$ cat src/rtl/transaccion_pkg.sv
// Shared helpers for the transaction demux: width derivation, destination
// field extraction and the hysteresis rule used by every pause flag.
package transaccion_pkg;

  function automatic int clog2_f(input int unsigned v);
    int r = 0;
    for (int i = 0; i < 32; i++) begin
      if ((64'd1 << i) < 64'(v)) r = i + 1;
    end
    return r;
  endfunction

  function automatic int cnt_w_f(input int unsigned len);
    return clog2_f(len + 1);
  endfunction

  function automatic int ptr_w_f(input int unsigned len);
    return clog2_f(len);
  endfunction

  function automatic int dest_w_f(input int unsigned n);
    return clog2_f(n);
  endfunction

  // Word is passed zero-extended so one function serves any BITNUMBER up to 64.
  function automatic logic [31:0] dest_of(input logic [63:0] word,
                                          input int unsigned lsb,
                                          input int unsigned dw);
    return 32'((word >> lsb) & ((64'd1 << dw) - 64'd1));
  endfunction

  function automatic logic hyst_next(input logic [31:0] cnt,
                                     input logic [31:0] alto,
                                     input logic [31:0] bajo,
                                     input logic        prev);
    if (cnt >= alto) return 1'b1;
    if (cnt <= bajo) return 1'b0;
    return prev;
  endfunction

endpackage

$ cat src/rtl/transaccion_demux_n_if.sv
// Bus bundle for the transaction demux: producer side, per-destination
// consumer strobes, thresholds and status flags.
interface transaccion_demux_n_if #(
  parameter int BITNUMBER = 8,
  parameter int NUM_DEST  = 2,
  parameter int CNT_W     = 3
);
  logic                          push;
  logic [BITNUMBER-1:0]          data_in;
  logic [NUM_DEST-1:0]           pop;
  logic [CNT_W-1:0]              umbral_alto;
  logic [CNT_W-1:0]              umbral_bajo;
  logic                          main_pause;
  logic                          main_full;
  logic [NUM_DEST-1:0]           dest_pause;
  logic [NUM_DEST-1:0]           can_pop;
  logic [NUM_DEST*BITNUMBER-1:0] data_out;
  logic                          error;

  modport master (
    output push, data_in, pop, umbral_alto, umbral_bajo,
    input  main_pause, main_full, dest_pause, can_pop, data_out, error
  );

  modport slave (
    input  push, data_in, pop, umbral_alto, umbral_bajo,
    output main_pause, main_full, dest_pause, can_pop, data_out, error
  );
endinterface

$ cat src/rtl/fifo_fwft_sinc.sv
// Synchronous first-word-fall-through FIFO; head is valid whenever empty=0.
// count_nxt exposes the post-edge occupancy so callers can register flags on it.
module fifo_fwft_sinc import transaccion_pkg::*; #(
  parameter  int BITNUMBER = 8,
  parameter  int LENGTH    = 4,
  localparam int CNT_W     = cnt_w_f(LENGTH),
  localparam int PTR_W     = ptr_w_f(LENGTH)
) (
  input  logic                 clk,
  input  logic                 reset,
  input  logic                 push,
  input  logic                 pop,
  input  logic [BITNUMBER-1:0] data_in,
  output logic                 full,
  output logic                 empty,
  output logic [CNT_W-1:0]     count_nxt,
  output logic [BITNUMBER-1:0] head
);

  logic [BITNUMBER-1:0] mem_q [LENGTH];
  logic [BITNUMBER-1:0] mem_d [LENGTH];
  logic [PTR_W-1:0]     wr_ptr_q, wr_ptr_d;
  logic [PTR_W-1:0]     rd_ptr_q, rd_ptr_d;
  logic [CNT_W-1:0]     count_q, count_d;
  logic                 push_ok, pop_ok;

  assign full      = (count_q == CNT_W'(LENGTH));
  assign empty     = (count_q == '0);
  assign push_ok   = push & ~full;
  assign pop_ok    = pop & ~empty;
  assign head      = mem_q[rd_ptr_q];
  assign count_nxt = count_d;

  always_comb begin
    mem_d    = mem_q;
    wr_ptr_d = wr_ptr_q;
    rd_ptr_d = rd_ptr_q;
    count_d  = count_q;
    if (push_ok) begin
      mem_d[wr_ptr_q] = data_in;
      wr_ptr_d        = wr_ptr_q + PTR_W'(1);
    end
    if (pop_ok) begin
      rd_ptr_d = rd_ptr_q + PTR_W'(1);
    end
    if (push_ok && !pop_ok) begin
      count_d = count_q + CNT_W'(1);
    end else if (!push_ok && pop_ok) begin
      count_d = count_q - CNT_W'(1);
    end
  end

  // Storage is not reset: an empty FIFO never exposes its contents.
  always_ff @(posedge clk) begin
    mem_q <= mem_d;
  end

  always_ff @(posedge clk) begin
    if (reset) begin
      wr_ptr_q <= '0;
      rd_ptr_q <= '0;
      count_q  <= '0;
    end else begin
      wr_ptr_q <= wr_ptr_d;
      rd_ptr_q <= rd_ptr_d;
      count_q  <= count_d;
    end
  end

endmodule

$ cat src/rtl/transaccion_demux_n.sv
// Transaction router: main FIFO drains in strict order into NUM_DEST FWFT
// FIFOs selected by a field of each word, with hysteresis pause flags.
module transaccion_demux_n import transaccion_pkg::*; #(
  parameter  int BITNUMBER = 8,
  parameter  int LENGTH    = 4,
  parameter  int NUM_DEST  = 2,
  parameter  int DEST_LSB  = 4,
  localparam int CNT_W     = cnt_w_f(LENGTH),
  localparam int DEST_W    = dest_w_f(NUM_DEST)
) (
  input  logic                 clk,
  input  logic                 reset,
  transaccion_demux_n_if.slave bus
);

  logic                 m_full, m_empty;
  logic [CNT_W-1:0]     m_count_nxt;
  logic [BITNUMBER-1:0] m_head;

  logic [NUM_DEST-1:0]  d_full, d_empty, d_push;
  logic [CNT_W-1:0]     d_count_nxt [NUM_DEST];
  logic [BITNUMBER-1:0] d_head      [NUM_DEST];

  logic [DEST_W-1:0]    xfer_dest;
  logic                 xfer;

  logic                 main_pause_q, main_pause_d;
  logic [NUM_DEST-1:0]  dest_pause_q, dest_pause_d;
  logic                 error_q, error_d;

  // Destination fullness is the pre-pop value, so a full FIFO never accepts
  // a word in the same cycle it is popped.
  assign xfer_dest = DEST_W'(dest_of(64'(m_head), DEST_LSB, DEST_W));
  assign xfer      = ~m_empty & ~d_full[xfer_dest];

  fifo_fwft_sinc #(
    .BITNUMBER (BITNUMBER),
    .LENGTH    (LENGTH)
  ) u_main (
    .clk       (clk),
    .reset     (reset),
    .push      (bus.push),
    .pop       (xfer),
    .data_in   (bus.data_in),
    .full      (m_full),
    .empty     (m_empty),
    .count_nxt (m_count_nxt),
    .head      (m_head)
  );

  for (genvar i = 0; i < NUM_DEST; i++) begin : g_dest
    assign d_push[i] = xfer && (xfer_dest == DEST_W'(i));

    fifo_fwft_sinc #(
      .BITNUMBER (BITNUMBER),
      .LENGTH    (LENGTH)
    ) u_dest (
      .clk       (clk),
      .reset     (reset),
      .push      (d_push[i]),
      .pop       (bus.pop[i]),
      .data_in   (m_head),
      .full      (d_full[i]),
      .empty     (d_empty[i]),
      .count_nxt (d_count_nxt[i]),
      .head      (d_head[i])
    );

    assign bus.can_pop[i] = ~d_empty[i];
    assign bus.data_out[i*BITNUMBER +: BITNUMBER] = d_empty[i] ? '0 : d_head[i];
  end

  // Flags follow the post-edge counts so they move in the same cycle as them.
  always_comb begin
    main_pause_d = hyst_next(32'(m_count_nxt), 32'(bus.umbral_alto),
                             32'(bus.umbral_bajo), main_pause_q);
    dest_pause_d = dest_pause_q;
    for (int i = 0; i < NUM_DEST; i++) begin
      dest_pause_d[i] = hyst_next(32'(d_count_nxt[i]), 32'(bus.umbral_alto),
                                  32'(bus.umbral_bajo), dest_pause_q[i]);
    end
    error_d = error_q | (bus.push & m_full) | (|(bus.pop & d_empty));
  end

  always_ff @(posedge clk) begin
    if (reset) begin
      main_pause_q <= 1'b0;
      dest_pause_q <= '0;
      error_q      <= 1'b0;
    end else begin
      main_pause_q <= main_pause_d;
      dest_pause_q <= dest_pause_d;
      error_q      <= error_d;
    end
  end

  assign bus.main_pause = main_pause_q;
  assign bus.main_full  = m_full;
  assign bus.dest_pause = dest_pause_q;
  assign bus.error      = error_q;

endmodule

$ cat src/flat_wrapper.sv
// flat-port wrapper written by rule: the top's interface ports become plain ports
module transaccion_demux_n_flat import transaccion_pkg::*;
#(
  parameter  int BITNUMBER = 8,
  parameter  int LENGTH    = 4,
  parameter  int NUM_DEST  = 2,
  parameter  int DEST_LSB  = 4,
  localparam int CNT_W     = cnt_w_f(LENGTH),
  localparam int DEST_W    = dest_w_f(NUM_DEST)
)
  (clk, reset, bus_push, bus_data_in, bus_pop, bus_umbral_alto, bus_umbral_bajo, bus_main_pause, bus_main_full, bus_dest_pause, bus_can_pop, bus_data_out, bus_error);
  transaccion_demux_n_if #(.BITNUMBER(BITNUMBER), .NUM_DEST(NUM_DEST), .CNT_W(3)) bus_i ();
  input  logic clk;
  input  logic reset;
  input wire logic [$bits(bus_i.push)-1:0] bus_push;
  input wire logic [$bits(bus_i.data_in)-1:0] bus_data_in;
  input wire logic [$bits(bus_i.pop)-1:0] bus_pop;
  input wire logic [$bits(bus_i.umbral_alto)-1:0] bus_umbral_alto;
  input wire logic [$bits(bus_i.umbral_bajo)-1:0] bus_umbral_bajo;
  output wire logic [$bits(bus_i.main_pause)-1:0] bus_main_pause;
  output wire logic [$bits(bus_i.main_full)-1:0] bus_main_full;
  output wire logic [$bits(bus_i.dest_pause)-1:0] bus_dest_pause;
  output wire logic [$bits(bus_i.can_pop)-1:0] bus_can_pop;
  output wire logic [$bits(bus_i.data_out)-1:0] bus_data_out;
  output wire logic [$bits(bus_i.error)-1:0] bus_error;
  assign bus_i.push = bus_push;
  assign bus_i.data_in = bus_data_in;
  assign bus_i.pop = bus_pop;
  assign bus_i.umbral_alto = bus_umbral_alto;
  assign bus_i.umbral_bajo = bus_umbral_bajo;
  assign bus_main_pause = bus_i.main_pause;
  assign bus_main_full = bus_i.main_full;
  assign bus_dest_pause = bus_i.dest_pause;
  assign bus_can_pop = bus_i.can_pop;
  assign bus_data_out = bus_i.data_out;
  assign bus_error = bus_i.error;
  transaccion_demux_n #(.BITNUMBER(BITNUMBER), .LENGTH(LENGTH), .NUM_DEST(NUM_DEST), .DEST_LSB(DEST_LSB)) u_core (.clk(clk), .reset(reset), .bus(bus_i));
endmodule
$ cat config.mk
export PLATFORM = ihp-sg13g2
export DESIGN_NAME = transaccion_demux_n_flat
export DESIGN_NICKNAME = d
export VERILOG_FILES = /design/src/rtl/transaccion_pkg.sv /design/src/rtl/transaccion_demux_n_if.sv /design/src/rtl/fifo_fwft_sinc.sv /design/src/rtl/transaccion_demux_n.sv /design/src/flat_wrapper.sv
export SDC_FILE = /design/constraint.sdc
export NUM_CORES = 1
export LEC_CHECK = 0
export ABC_AREA = 1
export BUFFER_PORTS_ARGS = -buffer_cell sg13g2_buf_2
export CAP_MARGIN = 25
export CORE_MARGIN = 24
export CORE_UTILIZATION = 40
export CTS_CLUSTER_DIAMETER = 50
export DETAILED_ROUTE_END_ITERATION = 12
export MAX_ROUTING_LAYER = Metal4
export PLACE_DENSITY = 0.7
export SLEW_MARGIN = 0
export SYNTH_ARGS = -nofsm -noshare
export SYNTH_HDL_FRONTEND = slang
export SYNTH_SLANG_ARGS = --single-unit
$ cat constraint.sdc
create_clock -name clk -period 3.7 [get_ports clk]
set_clock_uncertainty 0.1 [all_clocks]
set_input_delay 0.555 -clock clk [delete_from_list [all_inputs] [get_ports clk]]
set_output_delay 0.555 -clock clk [all_outputs]
set_load 0.03 [all_outputs]
After elaboration in Yosys (flattened, before gate mapping)
Index checks and enable logic that the tools add are counted. Widths: inputs -> output; s select.

Word-level logic and storage cells: 154. Register bits: 121.

Muxes and demuxes: 49. Add/sub/neg operators: 12. Bitwise logic cells: 25. $lt $le $gt $ge: 16. Equal/unequal tests: 3. Reductions and logical operators: 24.

Operators with widths (count): $bwmux 32 (3); $mux 8 (11); $bmux 8 s2 (3); $demux 8 s2 (3); $mux 1 (23); $ge 3x3->1 const B (6); $mux 3 (6); $not 2->3 (6); $add 2x1->2 const B (6); $logic_and 1x1->1 (11); $add 3x1->3 const B (3); $eq 3x3->1 const B (3); $ge 3x3->1 (3); $le 3x3->1 (3); $logic_not 3->1 (3); $lt 3x1->1 const B (3); $sub 3x1->3 const B (3); $and 1x1->1 (8); $not 1->1 (8); $logic_not 1->1 (6); $reduce_bool 2->1 (3); $and 2x2->2 (1); $lt 1x2->1 const B (1); $or 1x1->1 (2); $reduce_or 2->1 (1).

Logic depth before layout (Yosys ltp)
Gate-level depths: netlist of the first run.

Depth in word-level cells: 19. Mapped depth: 17.

Modules after synthesis
Synthesis of the first run repeated with hierarchy kept, for this count alone.

Cells, all modules: 737. Area, all modules: 11261.0 µm².

Modules (own cells, without submodules): fifo_fwft_sinc (times used 3, cells an instance 216, seq. area each 1910.6 µm², area an instance 3425.3 µm²); transaccion_demux_n (times used 1, cells an instance 89, seq. area each 196.0 µm², area an instance 985.1 µm²).

Least setup slack after synthesis of the first run
Ideal clock, no wire load.

Path kind: reg-to-output. Start: register u_core.g_dest[1].u_dest.rd_ptr_q[0]. End: output bus_data_out[14]. Cell stages (with the launch flop): 7. Arrival time: 950 ps. Path slack: 2095 ps. Path buffers: 2. Cell sequence: dfrbpq_1 > buf_1 > inv_1 > buf_1 > a21oi_1 > o21ai_1 > a21oi_1.

Longest elaborated chain between the ends: 5.

RTL lines: start: declaration (line fifo_fwft_sinc.sv:23) `logic [PTR_W-1:0] rd_ptr_q, rd_ptr_d;`; start signal: assignment (line fifo_fwft_sinc.sv:65) `rd_ptr_q <= rd_ptr_d;`; $not 2->3 (not written as such) (line fifo_fwft_sinc.sv:31) `assign head = mem_q[rd_ptr_q];`; $bmux 8 s2 (line fifo_fwft_sinc.sv:31); $mux 8 (not written as such) (2 in a row) (line fifo_fwft_sinc.sv:31); $mux 8 (line transaccion_demux_n.sv:70) `assign bus.data_out[i*BITNUMBER +: BITNUMBER] = d_empty[i] ? '0 : d_head[i];`; end: declaration (line flat_wrapper.sv:24) `output wire logic [$bits(bus_i.data_out)-1:0] bus_data_out;`.

No other way between the ends. The select of a mux whose other input is x is not followed.

Worst setup path after layout of the first run
Start: register u_core.g_dest[1].u_dest.rd_ptr_q[0]. End: output bus_data_out[10].

The elaborated chain is that of the path after synthesis.

==> flow_metrics.tcl, run 1 <==
set metrics [dict create \
    syn_avg_cell_area_um2 15.63 \
    ir_worst_vdd_v 0.005870 \
    areaGrowthSynthToFinish_pct 24.82 \
    setup.worst_path.start_class "flip-flop" \
    grt_overflow_total 0 \
    port-buffer-count 41 \
    track_usage 0.08135 \
    clk_latency_ps 370 \
    power_density_nw_per_um2 413.3 \
    placedCellCount 860 \
    yosysSeqAreaShare 0.5417 \
    crit_arrival_ps 1450 \
    grt_pass1_wl_um 30840 \
    critPathRequiredTime_ps 3040 \
    drv_fanout 1 \
    crit_path_end_kind "primary output" \
    htreeDepth 5 \
    cts_tree "done" \
    worst_pin_slew_ps 641.0 \
    tns_ps 0 \
    pwr-share-comb 0.246 \
    syn_inst 700 \
    register_area_um2 5928 \
    period_minus_slack_ps 2106 \
    dp_hpwl_um 14350 \
    n_tap_cell 0 \
    cts_buffers 49 \
    grt_setup_unrepaired "no" \
    p_sw_mw 1.541 \
    io_pins 42 \
    whs_endpoint "u_core.g_dest[0].u_dest.mem_q[12]$_DFFE_PP_" \
    avgRoutedWirePerCell_um 20.97 \
    violations "max-fanout violations" \
    fin_nets 930 \
    clk_pin_slew_ps 20 \
    holdPathStages 2 \
    post_cts_resized 0 \
    layout_commonest_cell "nand2_1" \
    firstDrtPassIters 4 \
    ff2ff_path_depth 8 \
    drc 0 \
    swShare 0.2729 \
    worstHoldPathType "reg2reg" \
    p_seq_frac 0.437 \
    status "complete, but fails checks" \
    vias 4873 \
    leakagePower_nw 901.4 \
    drive_above_1_share 0.1288 \
    die_y_um 213.4 \
    max_freq_mhz 474.8 \
    yosysTopAreaCellShare 0.5417 \
    start_util 0.4077 \
    routed_wl_um 19210 \
    grt_max_degree 17 \
    path_max_fanout 7 \
    r2r_slack_ps 1710 \
    grt_antenna_before_repair 0 \
    ant_nets 0 \
    fp.dieArea_um2 45540 \
    clock-sinks 121 \
    hold_viol_final 0 \
    reg2reg_from "u_core.u_main.rd_ptr_q[0]$_SDFFE_PP0P_" \
    multi_input_area_um2 4211 \
    synthFlopType "dfrbpq_1" \
    clockRootBuffer "buf_8" \
    timing.rr.end "u_core.g_dest[0].u_dest.mem_q[30]$_DFFE_PP_" \
    nFillCells 1543 \
    p_int_mw 4.104 \
    num_rows 43 \
    mappedNetlistArea_um2 10940 \
    drt_iter0_markers 192 \
    finalCritPeriodShare 0.5692 \
    worstSetupPathType "reg2out" \
    timing.final.max_slew_violations 0 \
    die_w_um 213.4 \
    num_antenna_cells 0 \
    yosysTopAreaCell "dfrbpq_1" \
    vias_per_cell 5.320 \
    layout_common_cells "130 x nand2_1, 121 x dfrbpq_1, 121 x tiehi, 97 x o21ai_1, 82 x inv_1" \
    gp_congestion 0.6091 \
    slew-limit-headroom 0.7444 \
    coreArea_um2 26840 \
    instances_no_fill 916 \
    hp-start "u_core.g_dest[0].u_dest.mem_q[12]$_DFFE_PP_" \
    finalSetupViolations 0 \
    grt_pass1_vias 5106 \
    postCtsSetupBuffers 0 \
    maxCapViolations 0 \
    synth_area_leaders "dfrbpq_1 54%, nand2_1 8.6%, o21ai_1 8.0%" \
    ctsLongestPathBuffers 3 \
    clkPwrFrac 0.318 \
    cts-hold-fix-buffers 0 \
    yosys_warnings 1 \
    synth.distinct_cells 27 \
    ys_ff_latch 121 \
]
[power by group through the flow]
stage / logic (mW) / registers, mW / clock network [mW]
floorplan: 1.06 / 2.44 / 0
global placement: 1.37 / 2.47 / 0
detailed placement: 1.39 / 2.48 / 0
CTS: 1.41 / 2.47 / 1.81
global route: 1.57 / 2.49 / 1.88
finish: 1.39 / 2.46 / 1.79
[cell families after synthesis]
family / synth area share
compound gates: 0.1540
xor+xnor: 0.003980
buf+inv: 0.07279
flops: 0.5417
mux: 0.04809
other cells: 0.0006633
simple gates: 0.1787
[flip-flops by register name, indices dropped and copies added (netlist names)]
name,count
u_core.bus.dest_pause,2
u_core.bus.error,1
u_core.bus.main_pause,1
u_core.g_dest.u_dest.count_q,6
u_core.g_dest.u_dest.mem_q,64
u_core.g_dest.u_dest.rd_ptr_q,4
u_core.g_dest.u_dest.wr_ptr_q,4
u_core.u_main.count_q,3
u_core.u_main.mem_q,32
u_core.u_main.rd_ptr_q,2
u_core.u_main.wr_ptr_q,2
[cells in the mapped netlist, types with 2 or more instances]
cell and instances:
nor2_1 45, o21ai_1 97, nor2b_1 8, nand2b_1 2, dfrbpq_1 121, nor2_2 9, nand2_2 10, nor3_1 17
buf_2 5, nand3_1 19, inv_2 3, xnor2_1 3, nor3_2 2, a22oi_1 8, a21oi_1 76, buf_1 30
buf_4 2, mux2_1 29, a21oi_2 2, or2_1 2, inv_1 75, nand2_1 130
[worst max-delay path, cell delays in order, from the launching register on]
cell and delay [ps]:
dfrbpq_1 190, inv_1 130, buf_1 180, buf_1 190
a21oi_1 100, o21ai_1 50, a21oi_1 100, buf_2 130
[layout make-up]
type                    count  area share
flip-flops and latches    121      0.4340
multi-input cells         460      0.3083
clock buffers              49      0.1101
tie cells                 121     0.06429
repair buffers             78     0.04689
inverters                  80     0.03361
clock inverters             7    0.002790
[worst max path at each step]
stage / start / endpoint / cells past startpoint
4_1_cts: u_core.g_dest[1].u_dest.rd_ptr_q[0]$_SDFFE_PP0P_ / bus_data_out[10] / 7
6_report: u_core.g_dest[1].u_dest.rd_ptr_q[0]$_SDFFE_PP0P_ / bus_data_out[10] / 7
3_3_place_gp: u_core.u_main.rd_ptr_q[0]$_SDFFE_PP0P_ / u_core.g_dest[0].u_dest.mem_q[27]$_DFFE_PP_ / 8
3_5_place_dp: u_core.u_main.rd_ptr_q[0]$_SDFFE_PP0P_ / u_core.g_dest[0].u_dest.mem_q[27]$_DFFE_PP_ / 8
5_1_grt: u_core.g_dest[1].u_dest.rd_ptr_q[0]$_SDFFE_PP0P_ / bus_data_out[10] / 7
2_1_floorplan: u_core.g_dest[1].u_dest.rd_ptr_q[0]$_SDFFE_PP0P_ / bus_data_out[14] / 6
[layer usage]
layer	GRT usage	routed length, µm
Metal2	0.1398	10030
Metal3	0.09874	8741
Metal4	0.0004889	440
Metal5	-	0
[per-stage QoR]
stage	power [mW]	utilization	area [µm²]	worst slack, ps	hold WS, ps
6_report	5.645	0.5089	13660	1594	174.7
5_1_grt	5.945	0.5089	13660	1431	191.1
4_1_cts	5.687	0.5089	13660	1583	180.1
3_5_place_dp	3.871	0.4515	12120	1707	172.5
3_3_place_gp	3.847	0.4515	12120	1776	168.6
2_1_floorplan	3.500	-	11810	2095	154.0
Power figures use the tool's default switching activity.
==> inputs of run 2 (changes only) <==
- ABC_AREA: 1 -> 0
- PLACE_DENSITY: 0.7 -> 0.72
- clock period: 3.7 -> 1.9 ns (I/O delays scaled with it)
==> run 2 against run 1 <==
Total power up 81%. Global-route usage down 0.10 points. Clock power up 94%. Largest power group unchanged. The run still ends with max-fanout violations unresolved. Register-to-register slack worse by 1600 ps.
==> flow_metrics.tcl, run 2 <==
set metrics [dict create \
    status "complete, but fails checks" \
    violations "max-fanout violations" \
    firstDrtPassIters 4 \
    clock-sinks 121 \
    place_area_um2 12330 \
    yosysTopAreaCell "dfrbpq_1" \
    power_density_nw_per_um2 734.1 \
    fp.dieArea_um2 46600 \
    largest_reg_flops 64 \
    slew-limit-headroom 0.7166 \
    clk_pin_slew_ps 20 \
    syn_inst 526 \
    dp_hpwl_um 14150 \
    ir_worst_vdd_v 0.004088 \
    swShare 0.2112 \
    start_util 0.4140 \
    cts_buffers 49 \
    ctsLongestPathBuffers 3 \
    yosysTopAreaCellShare 0.5258 \
    reg2reg_from "u_core.u_main.rd_ptr_q[0]$_SDFFE_PP0P_" \
    maxCapViolations 0 \
    die_w_um 215.9 \
    endpoint "bus_data_out[9]" \
    drv_fanout 1 \
    finalCritPeriodShare 0.9348 \
    track_usage 0.08034 \
    layout_common_cells "121 x dfrbpq_1, 121 x tiehi, 96 x mux2_1, 44 x buf_2, 35 x buf_1" \
    grt_setup_unrepaired "no" \
    critPathRequiredTime_ps 1510 \
    syn_avg_cell_area_um2 21.43 \
    gp_congestion 0.5614 \
    cp_slowest_cell "dfrbpq_1" \
    r2r_slack_ps 150 \
    grt_pass1_wl_um 30780 \
    regMostFlops "u_core.g_dest.u_dest.mem_q" \
    grt_antenna_before_repair 0 \
    fin_nets 748 \
    coreArea_um2 27230 \
    drc 0 \
    crit_chain "or2_1, nor2_1, inv_1, buf_1, and2_1, buf_2" \
    pwr-share-comb 0.191 \
    grt_overflow_total 0 \
    yosysSeqAreaShare 0.5258 \
    crit_start "u_core.g_dest[1].u_dest.count_q[2]$_SDFF_PP0_" \
    leakagePower_nw 922.2 \
    die_y_um 215.9 \
    synthFlopType "dfrbpq_1" \
    p_seq_frac 0.468 \
    timing.final.max_slew_violations 0 \
    synth.distinct_cells 32 \
    vias 4251 \
    p_int_mw 8.059 \
    placedCellCount 675 \
    p_sw_mw 2.158 \
    worst_pin_slew_ps 710.5 \
    drt_iter0_markers 258 \
    vias_per_cell 5.792 \
    routed_wl_um 19190 \
    io_pins 42 \
    clk_latency_ps 360 \
    crit_path_end_kind "primary output" \
    synth_most_common_cell "dfrbpq_1" \
    clkPwrFrac 0.340 \
    mappedNetlistArea_um2 11270 \
    htreeDepth 5 \
    setup.worst_path.start_class "flip-flop" \
    crit_arrival_ps 1390 \
    areaGrowthSynthToFinish_pct 23.47 \
    max_freq_mhz 563.0 \
    worstSetupPathType "reg2out" \
    synth_area_leaders "dfrbpq_1 53%, mux2_1 15%, mux4_1 8.1%" \
    top_regs "u_core.g_dest.u_dest.mem_q (64), u_core.u_main.mem_q (32), u_core.g_dest.u_dest.count_q (6)" \
    tns_ps 0 \
    yosys_warnings 1 \
    timing.rr.end "u_core.g_dest[1].u_dest.mem_q[25]$_DFFE_PP_" \
    avgRoutedWirePerCell_um 26.14 \
    slowest_delay_ps 240 \
    drive_above_1_share 0.1322 \
    num_antenna_cells 0 \
    fin_total_pwr_mw 10.22 \
    clockRootBuffer "buf_8" \
    grt_pass1_vias 4659 \
    num_rows 43 \
    port-buffer-count 41 \
    period_minus_slack_ps 1776 \
    fin_area_um2 13920 \
    path_max_fanout 8 \
    finalSetupViolations 0 \
    instances_no_fill 734 \
    worstHoldPathType "in2reg" \
    ff2ff_path_depth 7 \
    cts_tree "done" \
    grt_max_degree 17 \
    ant_nets 0 \
    netlist_top_cells_count "121 x dfrbpq_1, 96 x mux2_1, 34 x buf_1, 31 x nor2_1, 26 x nand2_1" \
    n_tap_cell 0 \
    ys_ff_latch 121 \
    hold_viol_final 0 \
]
## run 2: worst max-delay path: cells and delay by family, from the launching register on
kind	cells	cell delay, ps
DFF	1	240
buffers and inverters	3	360
and+or+nand+nor	3	430
## run 2: worst min-delay path by stage
| stage | cells past startpoint | startpoint | endpoint | slack [ps] |
|---|---|---|---|---|
| 6_report | 2 | bus_data_in[0] | u_core.u_main.mem_q[0]$_DFFE_PP_ | 30 |
| 5_1_grt | 2 | bus_data_in[0] | u_core.u_main.mem_q[16]$_DFFE_PP_ | 3 |
| 2_1_floorplan | 1 | u_core.g_dest[0].u_dest.mem_q[20]$_DFFE_PP_ | u_core.g_dest[0].u_dest.mem_q[20]$_DFFE_PP_ | 150 |
| 3_5_place_dp | 1 | u_core.g_dest[0].u_dest.mem_q[20]$_DFFE_PP_ | u_core.g_dest[0].u_dest.mem_q[20]$_DFFE_PP_ | 170 |
| 3_3_place_gp | 1 | u_core.g_dest[0].u_dest.mem_q[20]$_DFFE_PP_ | u_core.g_dest[0].u_dest.mem_q[20]$_DFFE_PP_ | 170 |
| 4_1_cts | 2 | bus_data_in[7] | u_core.u_main.mem_q[23]$_DFFE_PP_ | 7 |
## run 2: per-layer routing
metal / track usage / up-vias / routed length [µm]
Metal4: 0.001537 / 0 / 361
Metal2: 0.1470 / 1901 / 10680
Metal1: - / 2275 / -
Metal3: 0.08977 / 75 / 8149
Metal5: - / - / 0
## run 2: power by group through the flow
stage / sequential (mW) / combinational (mW) / clock [mW]
2_1_floorplan: 4.69 / 1.68 / 0
3_3_place_gp: 4.78 / 1.90 / 0
3_5_place_dp: 4.82 / 1.95 / 0
4_1_cts: 4.79 / 1.96 / 3.53
5_1_grt: 4.85 / 2.14 / 3.66
6_report: 4.78 / 1.96 / 3.48
## run 2: repair_timing
item,in CTS,in global routing
setup endpoints to repair,0,20
endpoints found under the hold margin,0,3
hold buffers,0,2
gates resized for setup,0,1
setup buffers,0,1
## run 2: final cells by class
cell class	instances	area, µm²
fill	1501	13310
sequential	121	5928
timing repair buffer	82	700.4
inverter	11	59.88
clock inverter	7	38.10
tie	121	878.2
multi-input combinational	343	4810
clock buffer	49	1504
## run 2: kinds of logic (layout without fill, tap and decap cells)
group | count (synthesis) | count (layout) | synth area share
flip-flops | 121 | 121 | 0.5258
XOR/XNOR | 14 | 14 | 0.01803
multiplexers | 120 | 120 | 0.2356
AND/OR/NAND/NOR | 145 | 145 | 0.1125
buffers and inverters | 61 | 149 | 0.04748
AO/OA/AOI/OAI | 64 | 64 | 0.05986
other | 1 | 121 | 0.0006438
## run 2: through the flow
step                        util  setup WS [ps]  hold WS [ps]
after global placement    0.4527          167.6         165.3
after floorplan                -          259.1         154.1
after detailed placement  0.4527          82.64         174.2
after global routing      0.5112          15.79         2.682
final                     0.5112          123.9         34.34
after CTS                 0.5094          48.09         6.902
==> inputs of run 3 (changes only) <==
- ABC_AREA: 0 -> 1
==> run 3 against run 2 <==
The flow still finishes with violations (max-fanout violations). Hold slack improved by 10 ps. Global-route usage is essentially flat. Non-clock buffer count up 8. Wire length down 0.66%. Via count up 14%. Largest power group unchanged. Sequential share of layout area up 0.48 points. Highest routed layer unchanged. Sequential power about the same. Register-to-register slack improved by 70 ps. First-iteration DRC count fell by 37%. Cell area fell by 1.1%. Total power rose by 7.9%.
==> flow_metrics.tcl, run 3 (synthesized netlist as in run 1, its figures left out) <==
set metrics [dict create \
    crit_start "u_core.g_dest[1].u_dest.rd_ptr_q[0]$_SDFFE_PP0P_" \
    die_w_um 213.4 \
    timing.rr.end "u_core.g_dest[0].u_dest.mem_q[1]$_DFFE_PP_" \
    ir_worst_vdd_v 0.01413 \
    dp_hpwl_um 14280 \
    io_pins 42 \
    period_minus_slack_ps 1715 \
    crit_arrival_ps 1330 \
    register_area_um2 5928 \
    num_antenna_cells 0 \
    ctsLongestPathBuffers 3 \
    start_util 0.4077 \
    grt_pass1_vias 5109 \
    tns_ps 0 \
    top_regs "u_core.g_dest.u_dest.mem_q (64), u_core.u_main.mem_q (32), u_core.g_dest.u_dest.count_q (6)" \
    reg2reg_from "u_core.u_main.rd_ptr_q[0]$_SDFFE_PP0P_" \
    clock-sinks 121 \
    port-buffer-count 41 \
    fin_nets 942 \
    largest_reg_flops 64 \
    placedCellCount 869 \
    worstSetupPathType "reg2out" \
    critPathRequiredTime_ps 1510 \
    layout_commonest_cell "nand2_1" \
    power_density_nw_per_um2 800.9 \
    ant_nets 0 \
    finalSetupViolations 0 \
    vias 4856 \
    firstDrtPassIters 4 \
    hold_viol_final 0 \
    drt-metal2-wl_um 10620 \
    finalCritPeriodShare 0.9029 \
    whs_endpoint "u_core.u_main.mem_q[2]$_DFFE_PP_" \
    leakagePower_nw 894.6 \
    grt_overflow_total 0 \
    setup_ws_ps 184.5 \
    clk_latency_ps 370 \
    drc 0 \
    worstHoldPathType "in2reg" \
    grt_antenna_before_repair 0 \
    cts_buffers 49 \
    areaGrowthSynthToFinish_pct 25.78 \
    nFillCells 1545 \
    htreeDepth 5 \
    fin_total_pwr_mw 11.02 \
    coreArea_um2 26840 \
    hp-start "bus_data_in[2]" \
    worst_pin_slew_ps 454.5 \
    grt_setup_unrepaired "no" \
    slew-limit-headroom 0.8187 \
    layout_common_cells "130 x nand2_1, 121 x dfrbpq_1, 121 x tiehi, 97 x o21ai_1, 82 x inv_1" \
    crit_path_end_kind "primary output" \
    maxCapViolations 0 \
    vias_per_cell 5.233 \
    routed_wl_um 19060 \
    ff2ff_path_depth 10 \
    track_usage 0.08019 \
    clk_pin_slew_ps 30 \
    setup.worst_path.start_class "flip-flop" \
    status "complete, but fails checks" \
    drive_above_1_share 0.1293 \
    cts_tree "done" \
    violations "max-fanout violations" \
    drt_iter0_markers 163 \
    drv_fanout 1 \
    routed-wl-metal3_um 8063 \
    max_freq_mhz 582.9 \
    die_y_um 213.4 \
    regMostFlops "u_core.g_dest.u_dest.mem_q" \
    path_max_fanout 7 \
    holdPathStages 3 \
    multi_input_area_um2 4211 \
    whs_ps 44.62 \
    clockRootBuffer "buf_8" \
    timing.final.max_slew_violations 0 \
    n_tap_cell 0 \
    wl_metal4_um 380 \
    gp_congestion 0.5912 \
    dp_slack_ps 174.1 \
    num_rows 43 \
    instances_no_fill 928 \
    fp.dieArea_um2 45540 \
    r2r_slack_ps 220 \
    avgRoutedWirePerCell_um 20.54 \
    grt_max_degree 17 \
    grt_pass1_wl_um 30660 \
]
[run 3: worst max-delay path, stage by stage (launching register included)]
cell and delay, ps:
dfrbpq_1 250, buf_1 180, buf_1 160, a21oi_1 100, o21ai_1 60, a21oi_1 100, buf_2 130
[run 3: through the flow]
step                area, µm²    util
finish                  13760  0.5128
global route            13760  0.5128
CTS                     13740  0.5120
detailed placement      12180  0.4539
global placement        12180  0.4539
floorplan               11810       -
[run 3: area by class of cell]
type / instances / area share
inverter: 80 / 0.03335
multi-input combinational: 460 / 0.3060
tie: 121 / 0.06380
clock buffer: 49 / 0.1093
timing repair buffer: 90 / 0.05418
sequential: 121 / 0.4307
clock inverter: 7 / 0.002768
[run 3: report_power, final]
part	switching [mW]	internal, mW
clock	0.998	2.50
sequential	0.266	4.54
combinational	1.73	0.980
total	3.00	8.03
[run 3: how the worst max path moves through the flow]
stage	to	slack [ps]
global route	u_core.bus.main_pause$_SDFFE_PP0P_	40
CTS	bus_data_out[14]	140
floorplan	u_core.bus.dest_pause[0]$_SDFFE_PP0P_	470
finish	bus_data_out[14]	180
detailed placement	u_core.g_dest[1].u_dest.mem_q[1]$_DFFE_PP_	170
global placement	u_core.g_dest[1].u_dest.mem_q[2]$_DFFE_PP_	230
[run 3: timing repair]
action                                 4_1_cts  5_1_grt
hold buffers                                 1        0
setup buffers                                0        2
gates resized for setup                      0        1
setup endpoints to repair                    0        8
endpoints found under the hold margin        4        0
[run 3: layer usage]
metal | up-vias | part of all wire | GRT usage
Metal5 | - | 0 | -
Metal3 | 61 | 0.42 | 0.09297
Metal4 | 0 | 0.020 | 0.0007822
Metal1 | 2717 | - | -
Metal2 | 2078 | 0.56 | 0.1431
